This run uses the ASAP7 PDK with modified .lib files. The gates' delay, capacitance and power values were changed, so the results differ from those of the original ASAP7. The other PDK files (.lef, .gds, wire RC) are unchanged.

===== config.mk =====
export PLATFORM = asap7
export DESIGN_NAME = message_composer_flat
export DESIGN_NICKNAME = d
export VERILOG_FILES = /design/src/rtl/message_composer_if.sv /design/src/rtl/message_composer.sv /design/src/flat_wrapper.sv
export SDC_FILE = /design/constraint.sdc
export NUM_CORES = 2
export LEC_CHECK = 0
export BUFFER_PORTS_ARGS = -buffer_cell BUFx2_ASAP7_75t_R
export CAP_MARGIN = 40
export CORE_AREA = 0.8 0.8 57 57.2
export CORNER = TC
export CTS_CLUSTER_SIZE = 10
export DETAILED_ROUTE_END_ITERATION = 16
export DIE_AREA = 0 0 57.8 58
export GPL_TIMING_DRIVEN = 0
export PLACE_DENSITY = 0.58
export SLEW_MARGIN = 20
export SYNTH_ARGS = -nofsm -noshare
export SYNTH_HDL_FRONTEND = slang
export SYNTH_SLANG_ARGS = --single-unit
export TC_NLDM_LIB_FILES = /design/modified/asap7sc7p5t_AO_RVT_TT_nldm_211120.lib /design/modified/asap7sc7p5t_INVBUF_RVT_TT_nldm_220122.lib /design/modified/asap7sc7p5t_OA_RVT_TT_nldm_211120.lib /design/modified/asap7sc7p5t_SIMPLE_RVT_TT_nldm_211120.lib /design/modified/asap7sc7p5t_SEQ_RVT_TT_nldm_220123.lib

===== constraint.sdc =====
# times in ps, capacitances in fF
create_clock -name clock_65mhz -period 13240 [get_ports clock_65mhz]
set_input_delay 2648 -clock clock_65mhz [delete_from_list [all_inputs] [get_ports clock_65mhz]]
set_output_delay 2648 -clock clock_65mhz [all_outputs]
set_load 2 [all_outputs]

===== src/rtl/message_composer_if.sv =====
// Bundles the keyboard, receive, transmit and screen-text signals of the
// message composer. The composer uses the slave modport; its environment
// (keyboard decoder, laser TX/RX, text layout) uses master.
interface message_composer_if #(
  parameter int NLINES = 5,
  parameter int NCHAR  = 16
);
  localparam int LW = NCHAR * 8;
  localparam int HW = LW * NLINES;

  logic          key_valid;
  logic [7:0]    key_ascii;
  logic          rx_valid;
  logic [LW-1:0] rx_line;
  logic          tx_ready;
  logic          tx_valid;
  logic [LW-1:0] tx_data;
  logic [LW-1:0] keyboard;
  logic [HW-1:0] messageout;
  logic [HW-1:0] messagein;

  modport master (
    output key_valid, key_ascii, rx_valid, rx_line, tx_ready,
    input  tx_valid, tx_data, keyboard, messageout, messagein
  );

  modport slave (
    input  key_valid, key_ascii, rx_valid, rx_line, tx_ready,
    output tx_valid, tx_data, keyboard, messageout, messagein
  );
endinterface


===== src/rtl/message_composer.sv =====
// Chat text builder: assembles typed characters into a right-justified
// keyboard line, commits finished lines to the outgoing history and the
// laser transmitter, and scrolls received lines into the incoming history.
module message_composer #(
  parameter int NLINES = 5,
  parameter int NCHAR  = 16
) (
  input  logic clock_65mhz,
  input  logic reset,
  message_composer_if.slave bus
);
  localparam int LW = NCHAR * 8;
  localparam int HW = LW * NLINES;
  localparam int CW = $clog2(NCHAR + 1);

  localparam logic [LW-1:0] BLANK_LINE = {NCHAR{8'h20}};
  localparam logic [HW-1:0] BLANK_HIST = {(NLINES * NCHAR){8'h20}};
  localparam logic [CW-1:0] FULL       = CW'(NCHAR);

  localparam logic [7:0] KEY_BS    = 8'h08;
  localparam logic [7:0] KEY_ENTER = 8'h0D;

  typedef enum logic {IDLE, SEND} tx_state_t;

  tx_state_t     state;
  logic [CW-1:0] count;
  logic          tx_valid_q;
  logic [LW-1:0] tx_data_q;
  logic [LW-1:0] keyboard_q;
  logic [HW-1:0] messageout_q;
  logic [HW-1:0] messagein_q;

  logic printable;
  assign printable = (bus.key_ascii >= 8'h20) && (bus.key_ascii <= 8'h7E);

  // Key decode, commit, TX handshake and receive scroll, all on one edge.
  // The handshake test reads the pre-edge state, so an Enter arriving in the
  // same cycle as tx_ready while in SEND is dropped rather than committed.
  always_ff @(posedge clock_65mhz or posedge reset) begin
    if (reset) begin
      state        <= IDLE;
      count        <= '0;
      tx_valid_q   <= 1'b0;
      tx_data_q    <= BLANK_LINE;
      keyboard_q   <= BLANK_LINE;
      messageout_q <= BLANK_HIST;
      messagein_q  <= BLANK_HIST;
    end else begin
      if (state == SEND && bus.tx_ready) begin
        state      <= IDLE;
        tx_valid_q <= 1'b0;
      end

      if (bus.key_valid) begin
        if (printable) begin
          if (count < FULL) begin
            keyboard_q <= {keyboard_q[LW-9:0], bus.key_ascii};
            count      <= count + 1'b1;
          end
        end else if (bus.key_ascii == KEY_BS) begin
          if (count != '0) begin
            keyboard_q <= {8'h20, keyboard_q[LW-1:8]};
            count      <= count - 1'b1;
          end
        end else if (bus.key_ascii == KEY_ENTER) begin
          if (count != '0 && state == IDLE) begin
            tx_data_q    <= keyboard_q;
            messageout_q <= {keyboard_q, messageout_q[HW-1:LW]};
            keyboard_q   <= BLANK_LINE;
            count        <= '0;
            state        <= SEND;
            tx_valid_q   <= 1'b1;
          end
        end
      end

      if (bus.rx_valid) begin
        messagein_q <= {bus.rx_line, messagein_q[HW-1:LW]};
      end
    end
  end

  assign bus.tx_valid   = tx_valid_q;
  assign bus.tx_data    = tx_data_q;
  assign bus.keyboard   = keyboard_q;
  assign bus.messageout = messageout_q;
  assign bus.messagein  = messagein_q;
endmodule


===== src/flat_wrapper.sv =====
// flat-port wrapper written by rule: the top's interface ports become plain ports
module message_composer_flat 
#(
  parameter int NLINES = 5,
  parameter int NCHAR  = 16
)
  (clock_65mhz, reset, bus_key_valid, bus_key_ascii, bus_rx_valid, bus_rx_line, bus_tx_ready, bus_tx_valid, bus_tx_data, bus_keyboard, bus_messageout, bus_messagein);
  message_composer_if #(.NLINES(NLINES), .NCHAR(NCHAR)) bus_i ();
  input  logic clock_65mhz;
  input  logic reset;
  input wire logic [$bits(bus_i.key_valid)-1:0] bus_key_valid;
  input wire logic [$bits(bus_i.key_ascii)-1:0] bus_key_ascii;
  input wire logic [$bits(bus_i.rx_valid)-1:0] bus_rx_valid;
  input wire logic [$bits(bus_i.rx_line)-1:0] bus_rx_line;
  input wire logic [$bits(bus_i.tx_ready)-1:0] bus_tx_ready;
  output wire logic [$bits(bus_i.tx_valid)-1:0] bus_tx_valid;
  output wire logic [$bits(bus_i.tx_data)-1:0] bus_tx_data;
  output wire logic [$bits(bus_i.keyboard)-1:0] bus_keyboard;
  output wire logic [$bits(bus_i.messageout)-1:0] bus_messageout;
  output wire logic [$bits(bus_i.messagein)-1:0] bus_messagein;
  assign bus_i.key_valid = bus_key_valid;
  assign bus_i.key_ascii = bus_key_ascii;
  assign bus_i.rx_valid = bus_rx_valid;
  assign bus_i.rx_line = bus_rx_line;
  assign bus_i.tx_ready = bus_tx_ready;
  assign bus_tx_valid = bus_i.tx_valid;
  assign bus_tx_data = bus_i.tx_data;
  assign bus_keyboard = bus_i.keyboard;
  assign bus_messageout = bus_i.messageout;
  assign bus_messagein = bus_i.messagein;
  message_composer #(.NLINES(NLINES), .NCHAR(NCHAR)) u_core (.clock_65mhz(clock_65mhz), .reset(reset), .bus(bus_i));
endmodule

===== asap7_excerpts/config.mk =====
# Some lines of asap7/config.mk
# A value set with ?= is a default, which the design's own settings replace.
export DONT_USE_CELLS          = *x1p*_ASAP7* *xp*_ASAP7*
export DONT_USE_CELLS          += SDF* ICG*
export IO_PLACER_H             ?= M4
export IO_PLACER_V             ?= M5
export PLACE_DENSITY ?= 0.60
export MIN_ROUTING_LAYER       ?= M2
export MIN_CLK_ROUTING_LAYER   ?= M4
export MAX_ROUTING_LAYER       ?= M7

===== asap7_excerpts/tech.lef =====
# Some lines of asap7/lef/asap7_tech_1x_201209.lef
LAYER M2
  TYPE ROUTING ;
  DIRECTION HORIZONTAL ;
  WIDTH 0.018 ;
  PITCH 0.045 0.036 ;
END M2
LAYER M3
  TYPE ROUTING ;
  DIRECTION VERTICAL ;
  PITCH 0.036 ;
  WIDTH 0.018 ;
END M3
LAYER M4
  TYPE ROUTING ;
  DIRECTION HORIZONTAL ;
  PITCH 0.048 ;
  WIDTH 0.024 ;
END M4
LAYER M5
  TYPE ROUTING ;
  DIRECTION VERTICAL ;
  PITCH 0.048 ;
  WIDTH 0.024 ;
END M5
LAYER M6
  TYPE ROUTING ;
  DIRECTION HORIZONTAL ;
  PITCH 0.064 ;
  WIDTH 0.032 ;
END M6
LAYER M7
  TYPE ROUTING ;
  DIRECTION VERTICAL ;
  PITCH 0.064 ;
  WIDTH 0.032 ;
  TYPE ROUTING ;
  DIRECTION VERTICAL ;
END M7
# Some lines of asap7/lef/asap7sc7p5t_28_R_1x_220121a.lef
SITE asap7sc7p5t
  CLASS CORE ;
  SIZE 0.054 BY 0.270 ;
END asap7sc7p5t

===== asap7_excerpts/setRC.tcl =====
# Some lines of asap7/setRC.tcl
# kohm/um and fF/um, for estimates until the routed wires are extracted.
set_layer_rc -layer M2 -resistance 4.62311E-02 -capacitance 1.84542E-01
set_layer_rc -layer M3 -resistance 3.63251E-02 -capacitance 1.53955E-01
set_layer_rc -layer M4 -resistance 2.03083E-02 -capacitance 1.89434E-01
set_layer_rc -layer M5 -resistance 1.93005E-02 -capacitance 1.71593E-01
set_layer_rc -layer M6 -resistance 1.18619E-02 -capacitance 1.76146E-01
set_layer_rc -layer M7 -resistance 1.25311E-02 -capacitance 1.47030E-01
set_wire_rc -signal -resistance 3.23151E-02 -capacitance 1.73323E-01
set_wire_rc -clock -resistance 5.13971E-02 -capacitance 1.44549E-01

===== asap7_excerpts/modified/cells.lib =====
/* modified .lib: these are not the original PDK's values */
/* An excerpt, not the whole library; the values are the modified ones that the flow read. Cells:
   for some kinds of gate, the type with the most total area after synthesis. It also covers part of
   the worst setup path after layout. Some of that path's arcs have their delay table, with only the
   index points near the path's slews and loads. Further tables are examples, with their first few
   index points only. All files have the units and conditions of the first. Other cells, attributes
   and tables are omitted. */
/* /design/modified/asap7sc7p5t_AO_RVT_TT_nldm_211120.lib (modified) */
library (asap7sc7p5t_AO_RVT_TT_nldm_211120) {
  delay_model : table_lookup;
  capacitive_load_unit (1,ff);
  leakage_power_unit : "1pW";
  time_unit : "1ps";
  voltage_unit : "1V";
  input_threshold_pct_fall : 50;
  input_threshold_pct_rise : 50;
  nom_voltage : 0.7;
  output_threshold_pct_fall : 50;
  output_threshold_pct_rise : 50;
  slew_lower_threshold_pct_fall : 10;
  slew_lower_threshold_pct_rise : 10;
  slew_upper_threshold_pct_fall : 90;
  slew_upper_threshold_pct_rise : 90;
  lu_table_template (delay_template_7x7_x1) {
    variable_1 : input_net_transition;
    variable_2 : total_output_net_capacitance;
  }
  cell (AOI21x1_ASAP7_75t_R) {
    area : 0.11664;
    leakage_power () {
      value : 102.837;
    }
    pin (Y) {
      direction : output;
      function : "(!A1 * !B) + (!A2 * !B)";
      timing () {
        related_pin : "A1";
        timing_sense : negative_unate;
        timing_type : combinational;
        cell_rise (delay_template_7x7_x1) {
          index_1 ("5, 10, 20");
          index_2 ("0.36, 0.72");
          values ( \
            "11.1846, 13.2763", \
            "12.8918, 14.9637", \
            "15.4391, 17.9332" \
          );
        }
      }
    }
    pin (A1) {
      direction : input;
      capacitance : 0.734263;
    }
    pin (A2) {
      direction : input;
      capacitance : 0.635771;
    }
    pin (B) {
      direction : input;
      capacitance : 0.748684;
    }
  }
}
/* /design/modified/asap7sc7p5t_INVBUF_RVT_TT_nldm_220122.lib (modified) */
library (asap7sc7p5t_INVBUF_RVT_TT_nldm_211120) {
  lu_table_template (delay_template_7x7_x1) {
    variable_1 : input_net_transition;
    variable_2 : total_output_net_capacitance;
  }
  cell (BUFx2_ASAP7_75t_R) {
    area : 0.0729;
    leakage_power () {
      value : 169.168;
    }
    pin (Y) {
      direction : output;
      function : "A";
      timing () {
        related_pin : "A";
        timing_sense : positive_unate;
        timing_type : combinational;
        cell_rise (delay_template_7x7_x1) {
          index_1 ("10, 20, 40, 80, 160, 320");
          index_2 ("1.44, 2.88");
          values ( \
            "20.0745, 23.5567", \
            "23.5402, 27.0459", \
            "29.2868, 32.9024", \
            "37.074, 40.7973", \
            "47.329, 51.378", \
            "60.2945, 64.9851" \
          );
        }
      }
    }
    pin (A) {
      direction : input;
      capacitance : 0.373995;
    }
  }
  cell (INVx1_ASAP7_75t_R) {
    area : 0.04374;
    leakage_power () {
      value : 40.927;
    }
    pin (Y) {
      direction : output;
      function : "!A";
      timing () {
        related_pin : "A";
        timing_sense : negative_unate;
        timing_type : combinational;
        cell_rise (delay_template_7x7_x1) {
          index_1 ("10, 20, 40");
          index_2 ("2.88, 5.76, 11.52");
          values ( \
            "28.3932, 47.1303, 84.3641", \
            "34.7099, 53.2303, 90.2686", \
            "46.3072, 65.5375, 102.521" \
          );
        }
      }
    }
    pin (A) {
      direction : input;
      capacitance : 0.533138;
    }
  }
}
/* /design/modified/asap7sc7p5t_OA_RVT_TT_nldm_211120.lib (modified) */
library (asap7sc7p5t_OA_RVT_TT_nldm_211120) {
  lu_table_template (delay_template_7x7_x1) {
    variable_1 : input_net_transition;
    variable_2 : total_output_net_capacitance;
  }
  power_lut_template (power_template_7x7_x1) {
    variable_1 : input_transition_time;
    variable_2 : total_output_net_capacitance;
  }
  cell (OA21x2_ASAP7_75t_R) {
    area : 0.10206;
    leakage_power () {
      value : 152.927;
    }
    pin (Y) {
      direction : output;
      function : "(A1 * B) + (A2 * B)";
      timing () {
        related_pin : "A1";
        timing_sense : positive_unate;
        timing_type : combinational;
        cell_rise (delay_template_7x7_x1) {
          index_1 ("5, 10");
          index_2 ("1.44, 2.88");
          values ( \
            "26.0833, 30.6437", \
            "27.964, 32.5214" \
          );
        }
      }
      internal_power () {
        related_pin : "B";
        when : "(!A1 * A2)";
        rise_power (power_template_7x7_x1) {
          index_1 ("5, 10");
          index_2 ("1.44, 2.88");
          values ( \
            "0.180214, 0.188922", \
            "0.176372, 0.184818" \
          );
        }
      }
    }
    pin (A1) {
      direction : input;
      capacitance : 0.443747;
    }
    pin (A2) {
      direction : input;
      capacitance : 0.467913;
    }
    pin (B) {
      direction : input;
      capacitance : 0.458123;
    }
  }
}
/* /design/modified/asap7sc7p5t_SIMPLE_RVT_TT_nldm_211120.lib (modified) */
library (asap7sc7p5t_SIMPLE_RVT_TT_nldm_211120) {
  lu_table_template (delay_template_7x7_x1) {
    variable_1 : input_net_transition;
    variable_2 : total_output_net_capacitance;
  }
  power_lut_template (power_template_7x7_x1) {
    variable_1 : input_transition_time;
    variable_2 : total_output_net_capacitance;
  }
  cell (AND3x1_ASAP7_75t_R) {
    area : 0.08748;
    leakage_power () {
      value : 60.456;
    }
    pin (Y) {
      direction : output;
      function : "(A * B * C)";
      timing () {
        related_pin : "A";
        timing_sense : positive_unate;
        timing_type : combinational;
        cell_rise (delay_template_7x7_x1) {
          index_1 ("5, 10, 20");
          index_2 ("0.72, 1.44, 2.88");
          values ( \
            "23.2174, 27.2267, 34.0835", \
            "24.5909, 28.6504, 35.4284", \
            "27.629, 31.5718, 38.4165" \
          );
        }
      }
    }
    pin (A) {
      direction : input;
      capacitance : 0.518984;
    }
    pin (B) {
      direction : input;
      capacitance : 0.486653;
    }
    pin (C) {
      direction : input;
      capacitance : 0.486015;
    }
  }
  cell (NAND2x1_ASAP7_75t_R) {
    area : 0.08748;
    leakage_power () {
      value : 51.0919;
    }
    pin (Y) {
      direction : output;
      function : "(!A) + (!B)";
      timing () {
        related_pin : "A";
        timing_sense : negative_unate;
        timing_type : combinational;
        cell_rise (delay_template_7x7_x1) {
          index_1 ("5, 10");
          index_2 ("0.72, 1.44");
          values ( \
            "11.9337, 15.3425", \
            "13.9064, 17.4271" \
          );
        }
      }
      internal_power () {
        related_pin : "B";
        rise_power (power_template_7x7_x1) {
          index_1 ("5, 10, 20");
          index_2 ("0.72, 1.44");
          values ( \
            "0.201651, 0.209672", \
            "0.193718, 0.200002", \
            "0.18587, 0.190652" \
          );
        }
      }
    }
    pin (A) {
      direction : input;
      capacitance : 0.792146;
    }
    pin (B) {
      direction : input;
      capacitance : 0.792265;
    }
  }
  cell (NOR2x1_ASAP7_75t_R) {
    area : 0.08748;
    leakage_power () {
      value : 68.1121;
    }
    pin (Y) {
      direction : output;
      function : "(!A * !B)";
      timing () {
        related_pin : "A";
        timing_sense : negative_unate;
        timing_type : combinational;
        cell_rise (delay_template_7x7_x1) {
          index_1 ("5, 10, 20");
          index_2 ("0.72, 1.44");
          values ( \
            "14.529, 18.9211", \
            "16.8828, 21.3095", \
            "20.62, 25.5458" \
          );
        }
      }
    }
    pin (A) {
      direction : input;
      capacitance : 0.801088;
    }
    pin (B) {
      direction : input;
      capacitance : 0.813744;
    }
  }
  cell (OR3x1_ASAP7_75t_R) {
    area : 0.08748;
    leakage_power () {
      value : 90.8836;
    }
    pin (Y) {
      direction : output;
      function : "(A) + (B) + (C)";
      timing () {
        related_pin : "A";
        timing_sense : positive_unate;
        timing_type : combinational;
        cell_rise (delay_template_7x7_x1) {
          index_1 ("5, 10");
          index_2 ("0.72, 1.44, 2.88");
          values ( \
            "17.9613, 22.0927, 29.9439", \
            "20.2235, 24.3471, 32.2107" \
          );
        }
      }
    }
    pin (A) {
      direction : input;
      capacitance : 0.496868;
    }
    pin (B) {
      direction : input;
      capacitance : 0.464572;
    }
    pin (C) {
      direction : input;
      capacitance : 0.464812;
    }
  }
  cell (TIEHIx1_ASAP7_75t_R) {
    area : 0.04374;
    leakage_power () {
      value : 0.701466;
    }
    pin (H) {
      direction : output;
      function : "1";
    }
  }
}
/* /design/modified/asap7sc7p5t_SEQ_RVT_TT_nldm_220123.lib (modified) */
library (asap7sc7p5t_SEQ_RVT_TT_nldm_220123) {
  lu_table_template (delay_template_7x7) {
    variable_1 : input_net_transition;
    variable_2 : total_output_net_capacitance;
  }
  power_lut_template (passive_power_template_7x1) {
    variable_1 : input_transition_time;
  }
  cell (DFFASRHQNx1_ASAP7_75t_R) {
    area : 0.37908;
    leakage_power () {
      value : 262.585;
    }
    pin (QN) {
      direction : output;
      function : "IQN";
      timing () {
        related_pin : "CLK";
        timing_sense : non_unate;
        timing_type : rising_edge;
        cell_fall (delay_template_7x7) {
          index_1 ("5, 10, 20");
          index_2 ("0.72, 1.44, 2.88, 5.76");
          values ( \
            "73.2428, 81.3862, 94.1025, 112.903", \
            "75.6389, 83.8011, 96.5236, 115.324", \
            "80.3393, 88.5037, 101.229, 120.033" \
          );
        }
      }
    }
    pin (CLK) {
      direction : input;
      capacitance : 0.384206;
      internal_power () {
        when : "(!D * !RESETN * !SETN * !QN)";
        rise_power (passive_power_template_7x1) {
          index_1 ("5, 10, 20");
          values ( \
            "0.301726, 0.298442, 0.292928" \
          );
        }
      }
    }
    pin (D) {
      direction : input;
      capacitance : 0.466194;
    }
    pin (RESETN) {
      direction : input;
      capacitance : 0.614026;
    }
    pin (SETN) {
      direction : input;
      capacitance : 0.895944;
    }
    ff (IQN,IQNN) {
      clear : "!SETN";
      clocked_on : "CLK";
      next_state : "!D";
      preset : "!RESETN";
    }
  }
}

# results with the modified .lib
# Cells and area after synthesis, for the excerpt's cell types
[synth_cell_usage]
columns = ["lib_cell", "count", "total_area_um2"]
rows = [
  ["DFFASRHQNx1", 1415, 536.398],
  ["OA21x2", 1390, 141.863],
  ["NAND2x1", 1283, 112.237],
  ["INVx1", 1550, 67.797],
  ["BUFx2", 475, 34.628],
  ["AOI21x1", 105, 12.247],
  ["OR3x1", 28, 2.449],
  ["AND3x1", 5, 0.437],
  ["NOR2x1", 5, 0.437],
  ["TIEHIx1", 1, 0.044],
  ["types not in the excerpt (21)", 201, 26.696],
  ["all cells", 6458, 935.234],
]

# Slew, load and delay along the final worst setup path
# Loads are pin plus wire capacitance. Wire resistance can move a delay away from a plain table lookup.
[layout_path_start]
path_kind = "register to output"
launch_clock_arrival_ps = 115.9
[layout_path_arcs]
columns = ["lib_cell", "arc", "edges", "wire_delay_in_ps", "input_slew_ps", "fanout", "output_load_fF", "arc_delay_ps"]
rows = [
  ["DFFASRHQNx1", "CLK -> QN", "rise -> fall", 0.0, 11.5, 2, 1.54, 85.3],
  ["INVx1", "A -> Y", "fall -> rise", 0.1, 39.7, 3, 11.04, 94.3],
  ["BUFx2", "A -> Y", "rise -> rise", 11.3, 179.7, 1, 0.96, 47.5],
  ["BUFx2", "A -> Y", "rise -> rise", 0.1, 15.1, 1, 2.27, 23.7],
]
[layout_path_end]
arrival_ps = 378.5
t_required_ps = 10592.0
slack_ps = 10213.5

# results with the modified .lib
==> results by group <==
Critical path
  – Slowest CP cell: INVx1
  – CP max FO: 3
  – Largest delay share family, worst path: buffers and inverters
  – Setup CP Type: flip-flop to output pin
  – CP Buf/Inv Count: 3
  – Arr. time, crit path: 378 ps
  – Worst path most repeated cell: BUFx2
  – CP max stage delay: 94 ps
  – CP endpoint kind: output pin
  – Critical path launch point type: flip-flop
  – Crit-path cells: INVx1, BUFx2, BUFx2
  – Critical path required time: 10592 ps

Floorplan
  – Die Y: 58 um
  – Starting Density: 29.65%
  – I/O pins: 1678
  – Row count: 208
  – Core outline area: 3154 um^2
  – Die Wd: 57.80 um
  – Die area: 3352 um^2

Placement
  – Gpl congestion: 0.6802
  – Hpwl dp: 29800 um
  – DP Cell Count: 10220
  – Count of input and output buffers: 1671

Layout
  – Antenna cells: 0
  – Layout cell share with drive strength beyond 1: 39.84%
  – # nets final: 9898
  – Final Instance Count excl. Fillers: 10390
  – Fin util: 38.86%
  – Layout area overhead: 31.06%

Route
  – Routed wire length: 36080 um
  – Final ANT Viol Nets: 0
  – DRC Markers: 0
  – DR pass1 iterations: 7
  – Wl on M2: 11730 um
  – DR iter-0 viols: 1490
  – Via count: 73680
  – M4 Wirelength: 6200 um
  – DR WL/cell: 3.472 um
  – M3 routed WL: 16410 um
  – DR top layer: M6
  – Vias per inst: 7.089

Clock tree
  – CTS tree: built
  – Post-CTS Setup Inserts: 0
  – Post-cts sizing count: 0
  – Root Buffer: BUFx16f
  – H-tree levels: 4
  – # hold bufs at CTS: 0
  – Maximum root-to-sink buffer count: 4
  – CTS Buf Count: 163
  – CTS sink cnt: 1415
  – Clock Latency Late Sink: 117 ps
  – Worst-path clk slew: 11 ps

GRT
  – Largest net degree at the start of global routing: 35
  – Global-route wire length before repair: 48310 um
  – Total GRT Usage: 12.41%
  – Vias in the first global route: 63650
  – GRT Residual Overflow: 0

Run
  – Max-cap violations: 0

Timing
  – Worst rel slew slack: 43.83%
  – Final setup fails: 0
  – RSZ-0062 raised after global routing: no
  – Tmin final: 3027 ps
  – Hold Fails Final Rpt: 0
  – Worst Tran Pin Value: 179.7 ps
  – Final worst clock skew: 10.81 ps
  – Hold slack: 78.86 ps
  – Final Cycle Share: 22.86%
  – Final count of pins violating max slew: 0
  – Fmax: 0.3304 GHz

Power and ir drop
  – Int Power: 0.3069 mW
  – Net Sw Frac: 22.12%
  – Logic pwr share: 16.1%
  – PwrDens: 322.6 nW/um^2
  – Clock network power share: 46.6%
  – Net switching power: 0.08748 mW
  – Sequential Power Share: 37.3%
  – Leakage Power: 1005 nW
  – VDD IR max: 158.0 uV

Synth
  – #FFs+latches synth: 1415
  – Synth area leader: DFFASRHQNx1
  – Synth top area cells: DFFASRHQNx1 (57%), OA21x2 (15%), NAND2x1 (12%), INVx1 (7.2%), BUFx2 (3.7%)
  – Post-Syn Area per Cell: 0.1448 um^2
  – Area share of the largest cell type after synthesis: 57.35%
  – Cell variety after synth: 31
  – Synth warn: 1
  – Syn Std Cell Area: 935.2 um^2
  – Synth Instances: 6458
  – Post-synthesis sequential area ratio: 57.35%

Min path
  – Hold Path Class: flip-flop to flip-flop

Status
  – Status: finished, final reports clean
sequential cells by signal, indices dropped and copies added (netlist names):
register	flops
u_core.state	1
u_core.bus.keyboard	128
u_core.bus.messagein	640
u_core.count	5
u_core.bus.tx_valid	1
u_core.bus.messageout	640
cell usage after synthesis:
library cell	number
AO22x1	16
AOI22x1	6
AOI21x1	105
TIEHIx1	1
BUFx2	475
BUFx3	18
AND3x1	5
NOR2x1	5
OR4x1	4
AND2x2	4
AOI211x1	2
INVx1	1550
AO211x2	1
OR5x1	4
NAND2x1	1283
OA211x2	2
BUFx6f	3
AND5x1	3
OAI21x1	23
OA21x2	1390
AO221x1	4
OA22x2	100
NOR2x2	1
AO21x1	2
AO32x1	1
AND4x1	2
DFFASRHQNx1	1415
OA31x2	1
NAND3x1	2
OAI22x1	2
OR3x1	28
cells by family (layout without fill, tap and decap cells):
family,Yosys count,in the layout,synth area share [%]
simple gates,1341,1341,12.60
other cells,1,1415,0.004677
buf+inv,2046,3942,11.17
flops,1415,1415,57.35
compound gates,1655,1655,18.88
cell type report:
class	count	area (um^2)
Multi-Input combinational cell	2996	294.4
Sequential cell	1415	536.4
Clock buffer	166	69.65
Timing Repair Buffer	1720	137.5
Fill cell	15440	1928
Tie cell	1415	61.89
Buffer	496	36.64
Inverter	1550	67.84
Clock inverter	10	3.164
Tap cell	626	18.25
final timing paths:
path / startpoint / end / slack (ps) / depth (start not counted)
max: u_core.bus.messageout[569] / bus_tx_data[57] / 10214 / 3
min: u_core.bus.messagein[282] / u_core.bus.messagein[154] / 79 / 2
max reg2reg: u_core.count[3] / u_core.bus.messageout[51] / 12729 / 8
min reg2reg: u_core.bus.messagein[282] / u_core.bus.messagein[154] / 79 / 2
max in group asynchronous: reset / u_core.bus.messageout[149] / 10251 / 12
min in group asynchronous: reset / u_core.bus.messagein[522] / 2540 / 2
tightest hold or removal path, delay by kind of cell, from the launching register on:
| kind | cells | cell delay, ps |
|---|---|---|
| AOI/OAI and AO/OA | 1 | 21 |
| and+or+nand+nor | 1 | 12 |
| DFF | 1 | 76 |
stage by stage:
| stage | TNS, ps | total power, mW | setup WS, ps | area (um^2) |
|---|---|---|---|---|
| detailed placement | 0 | 0.2134 | 10132 | 1153 |
| global route | 0 | 0.4041 | 10190 | 1226 |
| finish | 0 | 0.3954 | 10214 | 1226 |
| floorplan | 0 | 0.2042 | 2183 | 997.1 |
| CTS | 0 | 0.3959 | 10185 | 1226 |
| global placement | -96055 | 0.2368 | -950.2 | 1137 |
power groups by stage:
stage | Clock, mW | Combinational [mW] | Sequential (mW)
finish | 0.184 | 0.0637 | 0.147
global route | 0.189 | 0.0666 | 0.148
CTS | 0.185 | 0.0637 | 0.147
detailed placement | 0 | 0.0635 | 0.150
global placement | 0 | 0.0615 | 0.175
floorplan | 0 | 0.0383 | 0.166
routing by layer:
layer	global-route usage, %	vias to the layer above
M7	0	-
M6	0.06981	0
M5	3.220	18
M4	8.103	1233
M3	24.04	6108
M2	25.89	41940
M1	-	24380
cells in the final DEF (no fill, tap or decap), types with 66 or more instances in the layout:
| cell | n |
|---|---|
| BUFx2 | 2146 |
| INVx1 | 1549 |
| DFFASRHQNx1 | 1415 |
| TIEHIx1 | 1415 |
| OA21x2 | 1390 |
| NAND2x1 | 1283 |
| BUFx24 | 146 |
| AOI21x1 | 105 |
| OA22x2 | 100 |
| BUFx16f | 66 |
(Power assumes the default switching activity.)
